`config.mk`:
```
export PLATFORM = asap7
export DESIGN_NAME = muldiv_seq
export DESIGN_NICKNAME = d
export VERILOG_FILES = /design/src/rtl/muldiv_seq.sv
export SDC_FILE = /design/constraint.sdc
export NUM_CORES = 1
export LEC_CHECK = 0
export BUFFER_PORTS_ARGS = -buffer_cell BUFx2_ASAP7_75t_R
export CORE_ASPECT_RATIO = 1.5
export CORE_MARGIN = 1.2
export CORE_UTILIZATION = 50
export CORNER = BC
export DETAILED_ROUTE_END_ITERATION = 12
export PLACE_DENSITY = 0.7
export SLEW_MARGIN = 20
export SYNTH_ARGS = -nofsm -noshare
export SYNTH_HDL_FRONTEND = slang
export SYNTH_SLANG_ARGS = --single-unit
export TNS_END_PERCENT = 5
```
`constraint.sdc`:
```
# times in ps, capacitances in fF
create_clock -name clk -period 760 [get_ports clk]
set_input_delay 0 -clock clk [delete_from_list [all_inputs] [get_ports clk]]
set_output_delay 0 -clock clk [all_outputs]
set_load 5 [all_outputs]
```
`src/rtl/muldiv_seq.sv`:
```
// Sequential MULT/MULTU/DIV/DIVU over one shared add/sub; fixed latency N+3 from start to done.
// No backpressure: start is ignored while busy, flush aborts to IDLE keeping hi/lo/dz.
module muldiv_seq #(
  parameter int N = 32
) (
  input  logic         clk,
  input  logic         rst_n,
  input  logic         start,
  input  logic [1:0]   op,
  input  logic [N-1:0] a,
  input  logic [N-1:0] b,
  input  logic         flush,
  output logic         busy,
  output logic         done,
  output logic         dz,
  output logic [N-1:0] hi,
  output logic [N-1:0] lo
);

  localparam int CW = $clog2(N);

  typedef enum logic [2:0] {S_IDLE, S_PREP, S_ITER, S_FIX, S_DONE} state_t;

  state_t         state;
  logic [1:0]     op_q;
  logic [N-1:0]   a_q;
  logic [N-1:0]   b_q;
  logic [N-1:0]   mag;
  logic [2*N:0]   acc;
  logic           sa;
  logic           sb;
  logic           dz_q;
  logic [CW-1:0]  cnt;

  logic           is_div;
  logic           is_sgn;
  logic [N-1:0]   abs_a;
  logic [N-1:0]   abs_b;
  logic [N:0]     add_x;
  logic [N-1:0]   add_y;
  logic           add_sub;
  logic [N+1:0]   add_res;
  logic           borrow;
  logic [2*N:0]   acc_nxt;
  logic [N-1:0]   fix_hi;
  logic [N-1:0]   fix_lo;

  assign is_div = op_q[1];
  assign is_sgn = ~op_q[0];
  assign abs_a  = (is_sgn && a_q[N-1]) ? -a_q : a_q;
  assign abs_b  = (is_sgn && b_q[N-1]) ? -b_q : b_q;

  // Shared datapath: acc high half + multiplicand, or shifted remainder - divisor.
  always_comb begin
    add_sub = is_div;
    if (is_div) begin
      add_x = {acc[2*N-1:N], acc[N-1]};
      add_y = mag;
    end else begin
      add_x = acc[2*N:N];
      add_y = acc[0] ? mag : '0;
    end
    add_res = {1'b0, add_x}
            + (add_sub ? ~{2'b00, add_y} : {2'b00, add_y})
            + {{(N+1){1'b0}}, add_sub};
  end

  assign borrow = add_res[N+1];

  always_comb begin
    if (is_div) begin
      acc_nxt = {1'b0, (borrow ? add_x[N-1:0] : add_res[N-1:0]), acc[N-2:0], ~borrow};
    end else begin
      acc_nxt = {1'b0, add_res[N:0], acc[N-1:1]};
    end
  end

  always_comb begin
    fix_hi = '0;
    fix_lo = '0;
    if (dz_q) begin
      fix_hi = a_q;
      fix_lo = '1;
    end else if (is_div) begin
      fix_lo = (sa ^ sb) ? -acc[N-1:0] : acc[N-1:0];
      fix_hi = sa ? -acc[2*N-1:N] : acc[2*N-1:N];
    end else begin
      {fix_hi, fix_lo} = (sa ^ sb) ? -acc[2*N-1:0] : acc[2*N-1:0];
    end
  end

  always_ff @(posedge clk or negedge rst_n) begin
    if (!rst_n) begin
      state <= S_IDLE;
      busy  <= 1'b0;
      done  <= 1'b0;
      dz    <= 1'b0;
      hi    <= '0;
      lo    <= '0;
      cnt   <= '0;
      op_q  <= '0;
      a_q   <= '0;
      b_q   <= '0;
      mag   <= '0;
      acc   <= '0;
      sa    <= 1'b0;
      sb    <= 1'b0;
      dz_q  <= 1'b0;
    end else if (flush) begin
      state <= S_IDLE;
      busy  <= 1'b0;
      done  <= 1'b0;
    end else begin
      case (state)
        S_IDLE, S_DONE: begin
          done <= 1'b0;
          if (start) begin
            op_q  <= op;
            a_q   <= a;
            b_q   <= b;
            busy  <= 1'b1;
            state <= S_PREP;
          end else begin
            state <= S_IDLE;
          end
        end
        S_PREP: begin
          mag   <= is_div ? abs_b : abs_a;
          acc   <= {{(N+1){1'b0}}, (is_div ? abs_a : abs_b)};
          sa    <= is_sgn & a_q[N-1];
          sb    <= is_sgn & b_q[N-1];
          dz_q  <= is_div && (b_q == '0);
          cnt   <= '0;
          state <= S_ITER;
        end
        S_ITER: begin
          acc <= acc_nxt;
          if (cnt == CW'(N-1)) begin
            state <= S_FIX;
          end else begin
            cnt <= cnt + CW'(1);
          end
        end
        S_FIX: begin
          hi    <= fix_hi;
          lo    <= fix_lo;
          dz    <= dz_q;
          busy  <= 1'b0;
          done  <= 1'b1;
          state <= S_DONE;
        end
        default: begin
          busy  <= 1'b0;
          done  <= 1'b0;
          state <= S_IDLE;
        end
      endcase
    end
  end

endmodule

```
### Word level (Yosys, flattened, before mapping)

Index checks and enable logic that the tools add are counted.

* multipliers: 0
* add/sub/neg operators: 8
* div/mod/pow operators: 0
* reductions and logical operators: 14
* eq/ne operators: 9
* shifts and indexed selects: 0
* multiplexer cells: 29
* order comparisons: 0
* bitwise operators: 7

Operators with widths (number)
* 2-to-1 mux 32 bit: 13
* one-hot mux 65 bit (2 select lines): 1
* 2-to-1 mux 64 bit: 2
* negation 32 bit: 4
* negation 64 bit: 1
* adder 33 x 34 -> 34 bit: 1
* adder 34 x 1 -> 34 bit: 1
* 2-to-1 mux 34 bit: 1
* inverter 32 -> 34 bit: 1
* 2-to-1 mux 33 bit: 1
* zero test 32 bit: 1
* one-hot mux 3 bit (4 select lines): 1
* one-hot mux 5 bit (2 select lines): 1
* AND reduction 2 bit: 4
* equality test 3 x 2 -> 1 bit, second input constant: 2
* 2-to-1 mux 3 bit: 2
* != test 3 bit, second input constant: 2
* AND reduction 3 bit: 2
* adder 5 x 1 -> 5 bit, second input constant: 1
* equality test 5 bit, second input constant: 1
* 2-to-1 mux 5 bit: 1
* 2-to-1 mux 1 bit: 4
* one-hot mux 1 bit (2 select lines): 2
* OR reduction 2 bit: 2
* 10 further kinds: 15

* bits in latches: 0
* ROM bits: 0
* input port bits: 70
* register bits: 241
* memories: 0
* memory bits (writable): 0

### Longest topological paths before layout

Gate-level depths: netlist (run 1).

* word-level depth: 9
* gate-level depth with buffers: 25

### Least setup slack after synthesis (run 1)

Ideal clock, no wire load.

* path type: register to register
* start: reg op_q[1]
* end: reg acc[50]
* arrival time: 538.7 ps
* clock period less this slack: 554.2 ps
* path slack: 205.8 ps
* cell stages (with the launch flop): 26
* data required time: 744.5 ps
* path through: DFFASRHQNx1 -> BUFx6f -> BUFx6f -> BUFx6f -> BUFx4f -> BUFx3 -> BUFx2 -> BUFx2 -> BUFx2 -> BUFx2 -> BUFx2 -> AND2x2 -> AO21x1 -> FAx1 -> MAJx2 -> AO22x1 -> AO21x1 -> OA211x2 -> BUFx2 -> OAI21x1 -> AO31x2 -> OR2x2 -> BUFx6f -> BUFx3 -> AO221x1 -> OAI22x1

* word-level cells in the longest chain between the ends: 8

RTL lines
* start, declared: RTL line 25 `logic [1:0] op_q;`
* start signal, assigned: RTL line 118 `op_q <= op;`
* 2-to-1 mux 32 bit: RTL line 56 `if (is_div) begin`
* inverter 32 -> 34 bit: RTL line 64 `+ (add_sub ? ~{2'b00, add_y} : {2'b00, add_y})`
* 2-to-1 mux 34 bit: RTL line 64
* adder 33 x 34 -> 34 bit: RTL line 64
* adder 34 x 1 -> 34 bit: RTL line 65 `+ {{(N+1){1'b0}}, add_sub};`
* 2-to-1 mux 32 bit: RTL line 72 `acc_nxt = {1'b0, (borrow ? add_x[N-1:0] : add_res[N-1:0]), acc[N-2:0], ~borrow};`
* 2-to-1 mux 64 bit (*): RTL line 71 `if (is_div) begin`
* one-hot mux 65 bit (2 select lines) (*): RTL line 114 `case (state)`
* end signal, assigned: RTL line 129 `acc <= {{(N+1){1'b0}}, (is_div ? abs_a : abs_b)};`
* end signal, assigned: RTL line 137 `acc <= acc_nxt;`
* end, declared: RTL line 29 `logic [2*N:0] acc;`

Mark *: on every way between the ends. The rest lies on a longest branch, timed or not. The select of a mux whose other input is x is not followed.
A chain may end at the register's enable or synchronous reset.

### Worst setup path in the final report (run 1)

* start: reg op_q[1]
* end: reg acc[43]

Same word-level chain as after synthesis.

==> flow_metrics.env, run 1 <==
export IMPL_rsz0062_at_grt="no"
export IMPL_tns_ps=0
export IMPL_core_region_area_um2=600
export IMPL_endpoint="acc[43]"
export IMPL_viasPerCell=8.19
export IMPL_setup_viol=0
export IMPL_critPathCaptureType="flop"
export IMPL_yosys_top_cells_count="AO21x1, DFFASRHQNx1, BUFx2"
export IMPL_p_per_area_nw_per_um2=14000
export IMPL_max_freq_mhz=1840
export IMPL_htreeDepth=1
export IMPL_gr_total_overflow=0
export IMPL_rows=111
export IMPL_maxSlewHeadroom=0.129
export IMPL_synth_area_leaders="DFFASRHQNx1, AO21x1, XNOR2x2"
export IMPL_crit_fanout=108
export IMPL_cts_setup_buffers=0
export IMPL_async_reset_ff_frac=1.00
export IMPL_skew_ps=8.25
export IMPL_route_m3_wl_mm=5.02
export IMPL_area_growth_pct=14.1
export IMPL_crit_arrival_ps=595
export IMPL_io_pins=137
export IMPL_worst_slew_pin_slew_ps=279
export IMPL_avgSynthCellArea_um2=0.131
export IMPL_drc=0
export IMPL_syn_inst=2311
export IMPL_clkLatencyLatePin_ps=67
export IMPL_setup_slack_ps=216
export IMPL_cts_tree="built"
export IMPL_place_ws_ps=279
export IMPL_grt_pass1_wl_mm=13.1
export IMPL_yosys_area_top_type="DFFASRHQNx1"
export IMPL_grt_max_degree=109
export IMPL_crit_path_frequent_cell="AO21x1"
export IMPL_highest_layer="M5"
export IMPL_drv_slew=0
export IMPL_initial_utilization=0.504
export IMPL_cp_cell_sequence="BUFx6f -> BUFx3 -> OR3x1 -> AND2x2 -> AO21x1 -> OA211x2 -> OAI21x1 -> AO31x2 -> OR2x2 -> AO22x1 -> AO21x1"
export IMPL_cts_num_sinks=240
export IMPL_cap_viol_max_count=0
export IMPL_cp_depth=11
export IMPL_grt_pass1_vias=22900
export IMPL_drive_above_1_share=0.385
export IMPL_drt_m2_wl_mm=2.59
export IMPL_m4WireLength_um=820
export IMPL_fin_crit_ps=544
export IMPL_num_vias=25300
export IMPL_die_area_um2=731
export IMPL_crit_path_max_incr_delay_ps=68
export IMPL_layout_nets=2933
export IMPL_peakVddDrop_mv=4.48
export IMPL_cts_buffers=14
export IMPL_ff2ff_path_depth=11
export IMPL_timing_rr_start="op_q[1]"
export IMPL_ys_ff_latch=240
export IMPL_wl_per_cell_um=2.89
export IMPL_postRouteAntennaNets=0
export IMPL_place_congestion=0.607
export IMPL_fin_crit_sh=0.716
export IMPL_ys_warn_count=1
export IMPL_grt_total_usage=0.141
export IMPL_drt_iter0_drc=629
export IMPL_startpoint="op_q[1]"
export IMPL_synth_most_common_cell="AO21x1"
export IMPL_yosysSeqAreaShare=0.301
export IMPL_clockRootBuffer="BUFx8"
export IMPL_clk_pin_slew_ps=15
export IMPL_cp_top_family="compound AO/OA/AOI/OAI gates"
export IMPL_die_x_um=22.5
export IMPL_leakage_nw=195
export IMPL_dpl_hpwl_mm=6.29
export IMPL_die_h_um=32.5
export IMPL_status="complete, no violations"
export IMPL_rr_endpoint="acc[43]"
export IMPL_r2r_setup_slack_ps=216
export IMPL_clk_path_buf_depth=3
export IMPL_n_antenna_cell=0
export IMPL_cp_slowest_cell="BUFx3"
export IMPL_wl_mm=8.94
export IMPL_ys_types=52
export IMPL_syn_cell_area_um2=303
export IMPL_required_ps=811
export IMPL_first_pass_iters=4
export IMPL_path_class="flop to flop"
export IMPL_start_kind="flop"
export IMPL_synth_top_area_frac=0.301
export IMPL_hp_class="primary input to flop"
export IMPL_synth_flop_cell="DFFASRHQNx1"
export IMPL_crit_buf_inv=2
export IMPL_io_buffers=136
export IMPL_hold_violations=0
-- logic make-up (layout without fill, tap and decap cells) --
| kind of cell | Yosys count | in the layout | share of synthesized area |
|---|---|---|---|
| adder cells (fa/ha/maj) | 21 | 21 | 0.00959 |
| flip-flops | 240 | 240 | 0.301 |
| AND/OR/NAND/NOR | 719 | 719 | 0.220 |
| other | 1 | 240 | 0.000145 |
| XOR/XNOR | 173 | 173 | 0.0918 |
| AO/OA/AOI/OAI | 792 | 792 | 0.298 |
| buffers and inverters | 365 | 684 | 0.0795 |
-- per-layer routing --
layer / up-vias / track usage
M7: - / 0
M6: 0 / 0
M5: 0 / 0.0516
M4: 266 / 0.0251
M3: 1842 / 0.331
M2: 14100 / 0.269
M1: 9059 / -
-- through the flow --
stage	cells	utilization	hold WS (ps)	cell area [µm²]	total power, mW
detailed placement	2723	0.523	14.9	314	4.31
floorplan	2550	-	-16.9	313	3.93
CTS	3088	0.574	0.618	345	4.76
finish	3091	0.575	3.84	345	4.82
global route	3091	0.575	2.98	345	4.92
global placement	2723	0.523	14.8	314	4.29
-- state kept, by name (all words and copies together), names as in the netlist, 2 cells and up --
name / flops
acc: 64
lo: 32
b_q: 32
a_q: 32
op_q: 2
hi: 32
state: 3
cnt: 5
mag: 32
-- tightest hold or removal path: stages --
cell and delay [ps]:
BUFx2 10, BUFx2 12, BUFx2 12, BUFx2 12
BUFx2 12, AO21x1 13, BUFx2 12
-- report_power, final --
| part | internal, mW | total (mW) | leakage [nW] | switching (mW) |
|---|---|---|---|---|
| Combinational | 1.69 | 3.29 | 161 | 1.60 |
| Sequential | 0.750 | 1.16 | 28.2 | 0.413 |
| Clock | 0.184 | 0.367 | 5.22 | 0.183 |
-- timing repair --
item | CTS | global route
hold endpoints to repair | 158 | 6
hold buffers | 341 | 3
endpoints found under the setup margin | 0 | 0
-- worst min-delay path by stage --
stage	startpoint	endpoint	slack [ps]	cells after the start
after floorplan	rst_n	a_q[0]	-17	0
after global placement	b[25]	b_q[25]	15	2
after detailed placement	a[10]	a_q[10]	15	2
after CTS	a[10]	a_q[10]	0.6	7
after global routing	a[15]	a_q[15]	3	7
final	a[13]	a_q[13]	4	7
-- layout make-up --
type | instances | area (µm²)
clock buffers | 18 | 4.86
inverters | 162 | 7.13
flip-flops and latches | 240 | 91.0
repair buffers | 498 | 36.9
multi-input cells | 1705 | 187
fillers | 3034 | 255
tie cells | 240 | 10.5
well taps | 222 | 6.47
clock inverters | 6 | 0.773
-- placed cells by master (no fill, tap or decap), drive strengths merged, types with 46 or more instances in the layout --
master     count
OR3           69
OR2           81
TIEHI        240
NOR2         146
OA21          88
AND2         106
OAI21         50
AND4          50
XNOR2        131
INV          167
AO32          46
NAND2         97
DFFASRHQN    240
AO21         289
OA211         69
AO221         47
AOI22         48
AOI21         72
AND3         101
BUF          516
(Power assumes the default switching activity.)
==> run 2, diff against run 1 <==
- PLACE_DENSITY: 0.7 -> 0.72
- clock period: 760 -> 476 ps (I/O delays scaled with it)
==> run 2 against run 1 <==
- via count rose by 1.4%
- wire length is 1.2% lower
- total power is 60% higher
- sequential cell count is the same
- critical path type unchanged
- largest power group unchanged
==> flow_metrics.env, run 2 (synthesized netlist as in run 1, its figures left out) <==
export IMPL_status="complete, no violations"
export IMPL_cp_cell_sequence="INVx3 -> BUFx6f -> BUFx6f -> AND2x2 -> AOI21x1 -> FAx1 -> INVx1 -> OA21x2 -> NAND2x1 -> AO221x1 -> OA211x2 -> NOR3x2 -> AO21x1 -> XNOR2x2 -> AOI22x1 -> AO32x1"
export IMPL_wl_mm=8.83
export IMPL_setup_viol=0
export IMPL_cts_buffers=14
export IMPL_fin_cells=3123
export IMPL_hp_class="primary input to flop"
export IMPL_fill_cells=2988
export IMPL_skew_ps=11.1
export IMPL_top_register="acc"
export IMPL_cts_num_sinks=240
export IMPL_path_class="flop to flop"
export IMPL_cts_tree="built"
export IMPL_place_congestion=0.623
export IMPL_start_kind="flop"
export IMPL_io_pins=137
export IMPL_max_freq_mhz=2170
export IMPL_io_buffers=136
export IMPL_cts_hold_fix_buffers=355
export IMPL_clk_pin_slew_ps=25
export IMPL_final_common_cell="BUFx2"
export IMPL_die_x_um=22.5
export IMPL_largest_register_ffs=64
export IMPL_crit_buf_inv=4
export IMPL_postPlaceCellArea_um2=316
export IMPL_layout_nets=2965
export IMPL_clockRootBuffer="BUFx8"
export IMPL_die_area_um2=731
export IMPL_viasPerCell=8.22
export IMPL_first_pass_iters=5
export IMPL_crit_fanout=42
export IMPL_fin_crit_ps=462
export IMPL_design_area_um2=348
export IMPL_n_antenna_cell=0
export IMPL_drt_iter0_drc=777
export IMPL_cp_slowest_cell="DFFASRHQNx1"
export IMPL_fin_crit_sh=0.970
export IMPL_grt_pass1_vias=22900
export IMPL_crit_arrival_ps=512
export IMPL_maxSlewHeadroom=0.307
export IMPL_place_inst=2744
export IMPL_fin_util=0.580
export IMPL_rows=111
export IMPL_cp_top_family="compound AO/OA/AOI/OAI gates"
export IMPL_drc=0
export IMPL_clk_path_buf_depth=3
export IMPL_required_ps=527
export IMPL_gr_total_overflow=0
export IMPL_holdWs_ps=3.14
export IMPL_drive_above_1_share=0.392
export IMPL_leakage_nw=197
export IMPL_critPathCaptureType="flop"
export IMPL_clkLatencyLatePin_ps=70
export IMPL_setup_slack_ps=14.2
export IMPL_hold_violations=0
export IMPL_initial_utilization=0.504
export IMPL_area_growth_pct=15.1
export IMPL_crit_path_frequent_cell="BUFx6f"
export IMPL_die_h_um=32.5
export IMPL_htreeDepth=1
export IMPL_crit_path_max_incr_delay_ps=67
export IMPL_worst_slew_pin_slew_ps=222
export IMPL_postRouteAntennaNets=0
export IMPL_final_cell_mix="BUFx2, AO21x1, DFFASRHQNx1, TIEHIx1, INVx1"
export IMPL_cap_viol_max_count=0
export IMPL_wl_per_cell_um=2.83
export IMPL_place_ws_ps=51.8
export IMPL_num_vias=25700
export IMPL_dpl_hpwl_mm=6.31
export IMPL_grt_total_usage=0.140
export IMPL_drv_slew=0
export IMPL_grt_pass1_wl_mm=13.1
export IMPL_p_per_area_nw_per_um2=22100
export IMPL_cts_setup_buffers=0
export IMPL_core_region_area_um2=600
export IMPL_grt_max_degree=113
export IMPL_peakVddDrop_mv=7.60
export IMPL_rsz0062_at_grt="no"
==> run 2: area by class of cell <==
cell class                 instances  area, µm²  area share
timing repair buffer             530       39.9       0.115
sequential                       240       91.0       0.261
clock inverter                     7      0.889     0.00256
tie                              240       10.5      0.0302
multi-input combinational       1705        187       0.539
tap                              222       6.47      0.0186
inverter                         162       7.13      0.0205
clock buffer                      17       4.72      0.0136
==> run 2: report_power, final <==
part           leakage (nW)  internal (mW)  switching [mW]
combinational           164           2.70            2.59
clock                  5.20          0.288           0.295
sequential             28.2           1.20           0.625
==> run 2: routing by layer <==
layer | track usage | up-vias | routed length, µm | share of wire
M7 | 0 | - | 0 | 0
M5 | 0.0536 | 2 | 543 | 0.062
M6 | 0 | 0 | 0 | 0
M2 | 0.271 | 14300 | 2550 | 0.29
M3 | 0.328 | 2038 | 4900 | 0.56
M1 | - | 9122 | - | -
M4 | 0.0207 | 249 | 831 | 0.094
==> run 2: worst paths after layout <==
| path | slack [ps] | end | cells after the start | startpoint |
|---|---|---|---|---|
| worst max-delay path | 14 | acc[59] | 16 | op_q[1] |
| worst max register to register | 14 | acc[59] | 16 | op_q[1] |
| worst min-delay path | 3 | a_q[4] | 7 | a[4] |
| worst min register to register | 38 | cnt[4] | 1 | cnt[4] |
| min in group asynchronous | 11 | lo[2] | 6 | rst_n |
| max in group asynchronous | 373 | acc[7] | 7 | rst_n |
==> run 2: worst register-to-register path, stage delays in order, from the launching register on <==
cell and delay, ps:
DFFASRHQNx1 67, INVx3 14, BUFx6f 27, BUFx6f 45
AND2x2 64, AOI21x1 14, FAx1 19, INVx1 13
OA21x2 18, NAND2x1 6, AO221x1 31, OA211x2 32
NOR3x2 16, AO21x1 22, XNOR2x2 29, AOI22x1 11
AO32x1 20
==> run 2: stage by stage <==
stage,power [mW],TNS [ps]
after CTS,7.61,0
after floorplan,6.34,-1.74
after global placement,6.86,0
final,7.70,0
after detailed placement,6.89,0
after global routing,7.88,0
==> run 3, diff against run 2 <==
- CORE_ASPECT_RATIO: 1.5 -> unset
==> run 3 against run 2 <==
- the flow now finishes with violations (negative hold slack, max-slew violations)
- clock power rose by 4.1%
- clock skew fell by 2.3 ps
- critical path depth fell by 5
- register-to-register slack improved by 17 ps
- sequential share of layout area barely moved
- die area fell by 0.34%
- via count rose by 1.5%
==> flow_metrics.env, run 3 (synthesized netlist as in run 1, its figures left out) <==
export IMPL_maxSlewHeadroom=-0.486
export IMPL_cts_num_sinks=240
export IMPL_wl_per_cell_um=2.88
export IMPL_drt_iter0_drc=930
export IMPL_initial_utilization=0.508
export IMPL_cts_hold_fix_buffers=385
export IMPL_postPlaceCellArea_um2=315
export IMPL_p_comb_frac=0.677
export IMPL_die_h_um=27.0
export IMPL_p_per_area_nw_per_um2=22100
export IMPL_switchingPower_mw=3.48
export IMPL_clk_pin_slew_ps=18
export IMPL_gr_total_overflow=0
export IMPL_hold_violations=6
export IMPL_leakage_nw=198
export IMPL_power_share_clock=0.079
export IMPL_crit_arrival_ps=495
export IMPL_cts_tree="built"
export IMPL_io_buffers=136
export IMPL_dpl_hpwl_mm=6.11
export IMPL_cts_setup_buffers=0
export IMPL_top_register="acc"
export IMPL_worst_slew_pin_slew_ps=476
export IMPL_grt_pass1_wl_mm=13.2
export IMPL_num_vias=26100
export IMPL_cts_resized=0
export IMPL_die_area_um2=729
export IMPL_fill_cells=2870
export IMPL_design_area_um2=348
export IMPL_first_pass_iters=5
export IMPL_fin_crit_ps=445
export IMPL_fin_cells=3105
export IMPL_place_congestion=0.634
export IMPL_grt_pass1_vias=22600
export IMPL_setup_viol=0
export IMPL_grt_max_degree=120
export IMPL_drv_slew=76
export IMPL_power_frac_seq=0.244
export IMPL_violations="negative hold slack, max-slew violations"
export IMPL_startpoint="op_q[1]"
export IMPL_place_inst=2694
export IMPL_critPathCaptureType="flop"
export IMPL_fin_util=0.585
export IMPL_start_kind="flop"
export IMPL_largest_register_ffs=64
export IMPL_rsz0062_at_grt="no"
export IMPL_drc=0
export IMPL_final_common_cell="BUFx2"
export IMPL_peakVddDrop_mv=5.87
export IMPL_grt_total_usage=0.142
export IMPL_io_pins=137
export IMPL_path_class="flop to flop"
export IMPL_clockRootBuffer="BUFx8"
export IMPL_drive_above_1_share=0.397
export IMPL_skew_ps=8.82
export IMPL_clkLatencyLatePin_ps=69
export IMPL_timing_rr_start="op_q[1]"
export IMPL_postRouteAntennaNets=0
export IMPL_die_x_um=27.0
export IMPL_cts_buffers=15
export IMPL_final_cell_mix="BUFx2, AO21x1, DFFASRHQNx1, TIEHIx1, INVx1"
export IMPL_required_ps=526
export IMPL_rows=90
export IMPL_wl_mm=8.94
export IMPL_clk_path_buf_depth=3
export IMPL_core_region_area_um2=596
export IMPL_holdWs_ps=-1.32
export IMPL_status="finished with violations"
export IMPL_viasPerCell=8.39
export IMPL_max_freq_mhz=2250
export IMPL_area_growth_pct=15.2
export IMPL_switching_share=0.453
export IMPL_cap_viol_max_count=0
export IMPL_internal_power_mw=4.21
export IMPL_layout_nets=2989
export IMPL_fin_crit_sh=0.934
export IMPL_crit_fanout=60
export IMPL_hp_class="primary input to async pin"
export IMPL_n_antenna_cell=0
export IMPL_htreeDepth=1
run 3: cell types whose count changed in the layout (fill, tap and decap cells not counted), sizes merged:
| cell | before | now |
|---|---|---|
| CKINVDC | 1 | 0 |
| BUF | 547 | 572 |
run 3: final cells by class:
type / count / area, µm² / area share
tie: 240 / 10.5 / 0.0301
clock buffer: 19 / 5.15 / 0.0148
timing repair buffer: 553 / 41.3 / 0.119
inverter: 162 / 7.13 / 0.0205
multi-input combinational: 1705 / 187 / 0.538
tap: 180 / 5.25 / 0.0151
clock inverter: 6 / 0.583 / 0.00167
sequential: 240 / 91.0 / 0.261
run 3: path summary, 6_finish.rpt:
path                       endpoint  slack (ps)  cells past startpoint
min in group clk            b_q[29]           3                      7
max reg2reg                 acc[46]          31                     11
max in group asynchronous   acc[10]         325                      6
max                         acc[46]          31                     11
min reg2reg                   lo[2]          39                      1
min                          mag[3]          -1                      6
run 3: power groups by stage:
stage	sequential, mW	combinational (mW)	clock [mW]
3_3_place_gp	1.86	4.93	0
4_1_cts	1.85	5.11	0.607
6_report	1.87	5.21	0.608
5_1_grt	1.89	5.34	0.629
3_5_place_dp	1.87	4.97	0
2_1_floorplan	1.52	4.82	0
run 3: routing by layer:
metal	GRT usage	wire [µm]	vias up	share of wire
M1	-	-	9173	-
M7	0	0	-	0
M4	0.0363	1200	250	0.13
M6	0	1	0	0.00011
M3	0.300	4520	2323	0.51
M2	0.324	2900	14300	0.32
M5	0.0324	323	4	0.036
run 3: metrics by stage:
| stage | hold slack, ps | setup TNS (ps) | total power, mW | setup slack [ps] |
|---|---|---|---|---|
| floorplan | -16.9 | -1.74 | 6.34 | -0.479 |
| global placement | 9.71 | 0 | 6.79 | 52.2 |
| detailed placement | 9.61 | 0 | 6.84 | 44.4 |
| CTS | 0.0234 | 0 | 7.57 | 42.6 |
| global route | 1.57 | 0 | 7.86 | 19.9 |
| finish | -1.32 | 0 | 7.69 | 31.4 |
run 3: worst max-delay path: stages (launching register included):
cell and delay, ps:
DFFASRHQNx1 62, BUFx3 23, BUFx6f 20, OR2x2 38
AND4x1 24, AO32x1 27, AND3x1 22, OA211x2 21
AO31x2 22, OR2x2 59, AO22x1 31, AO21x1 14
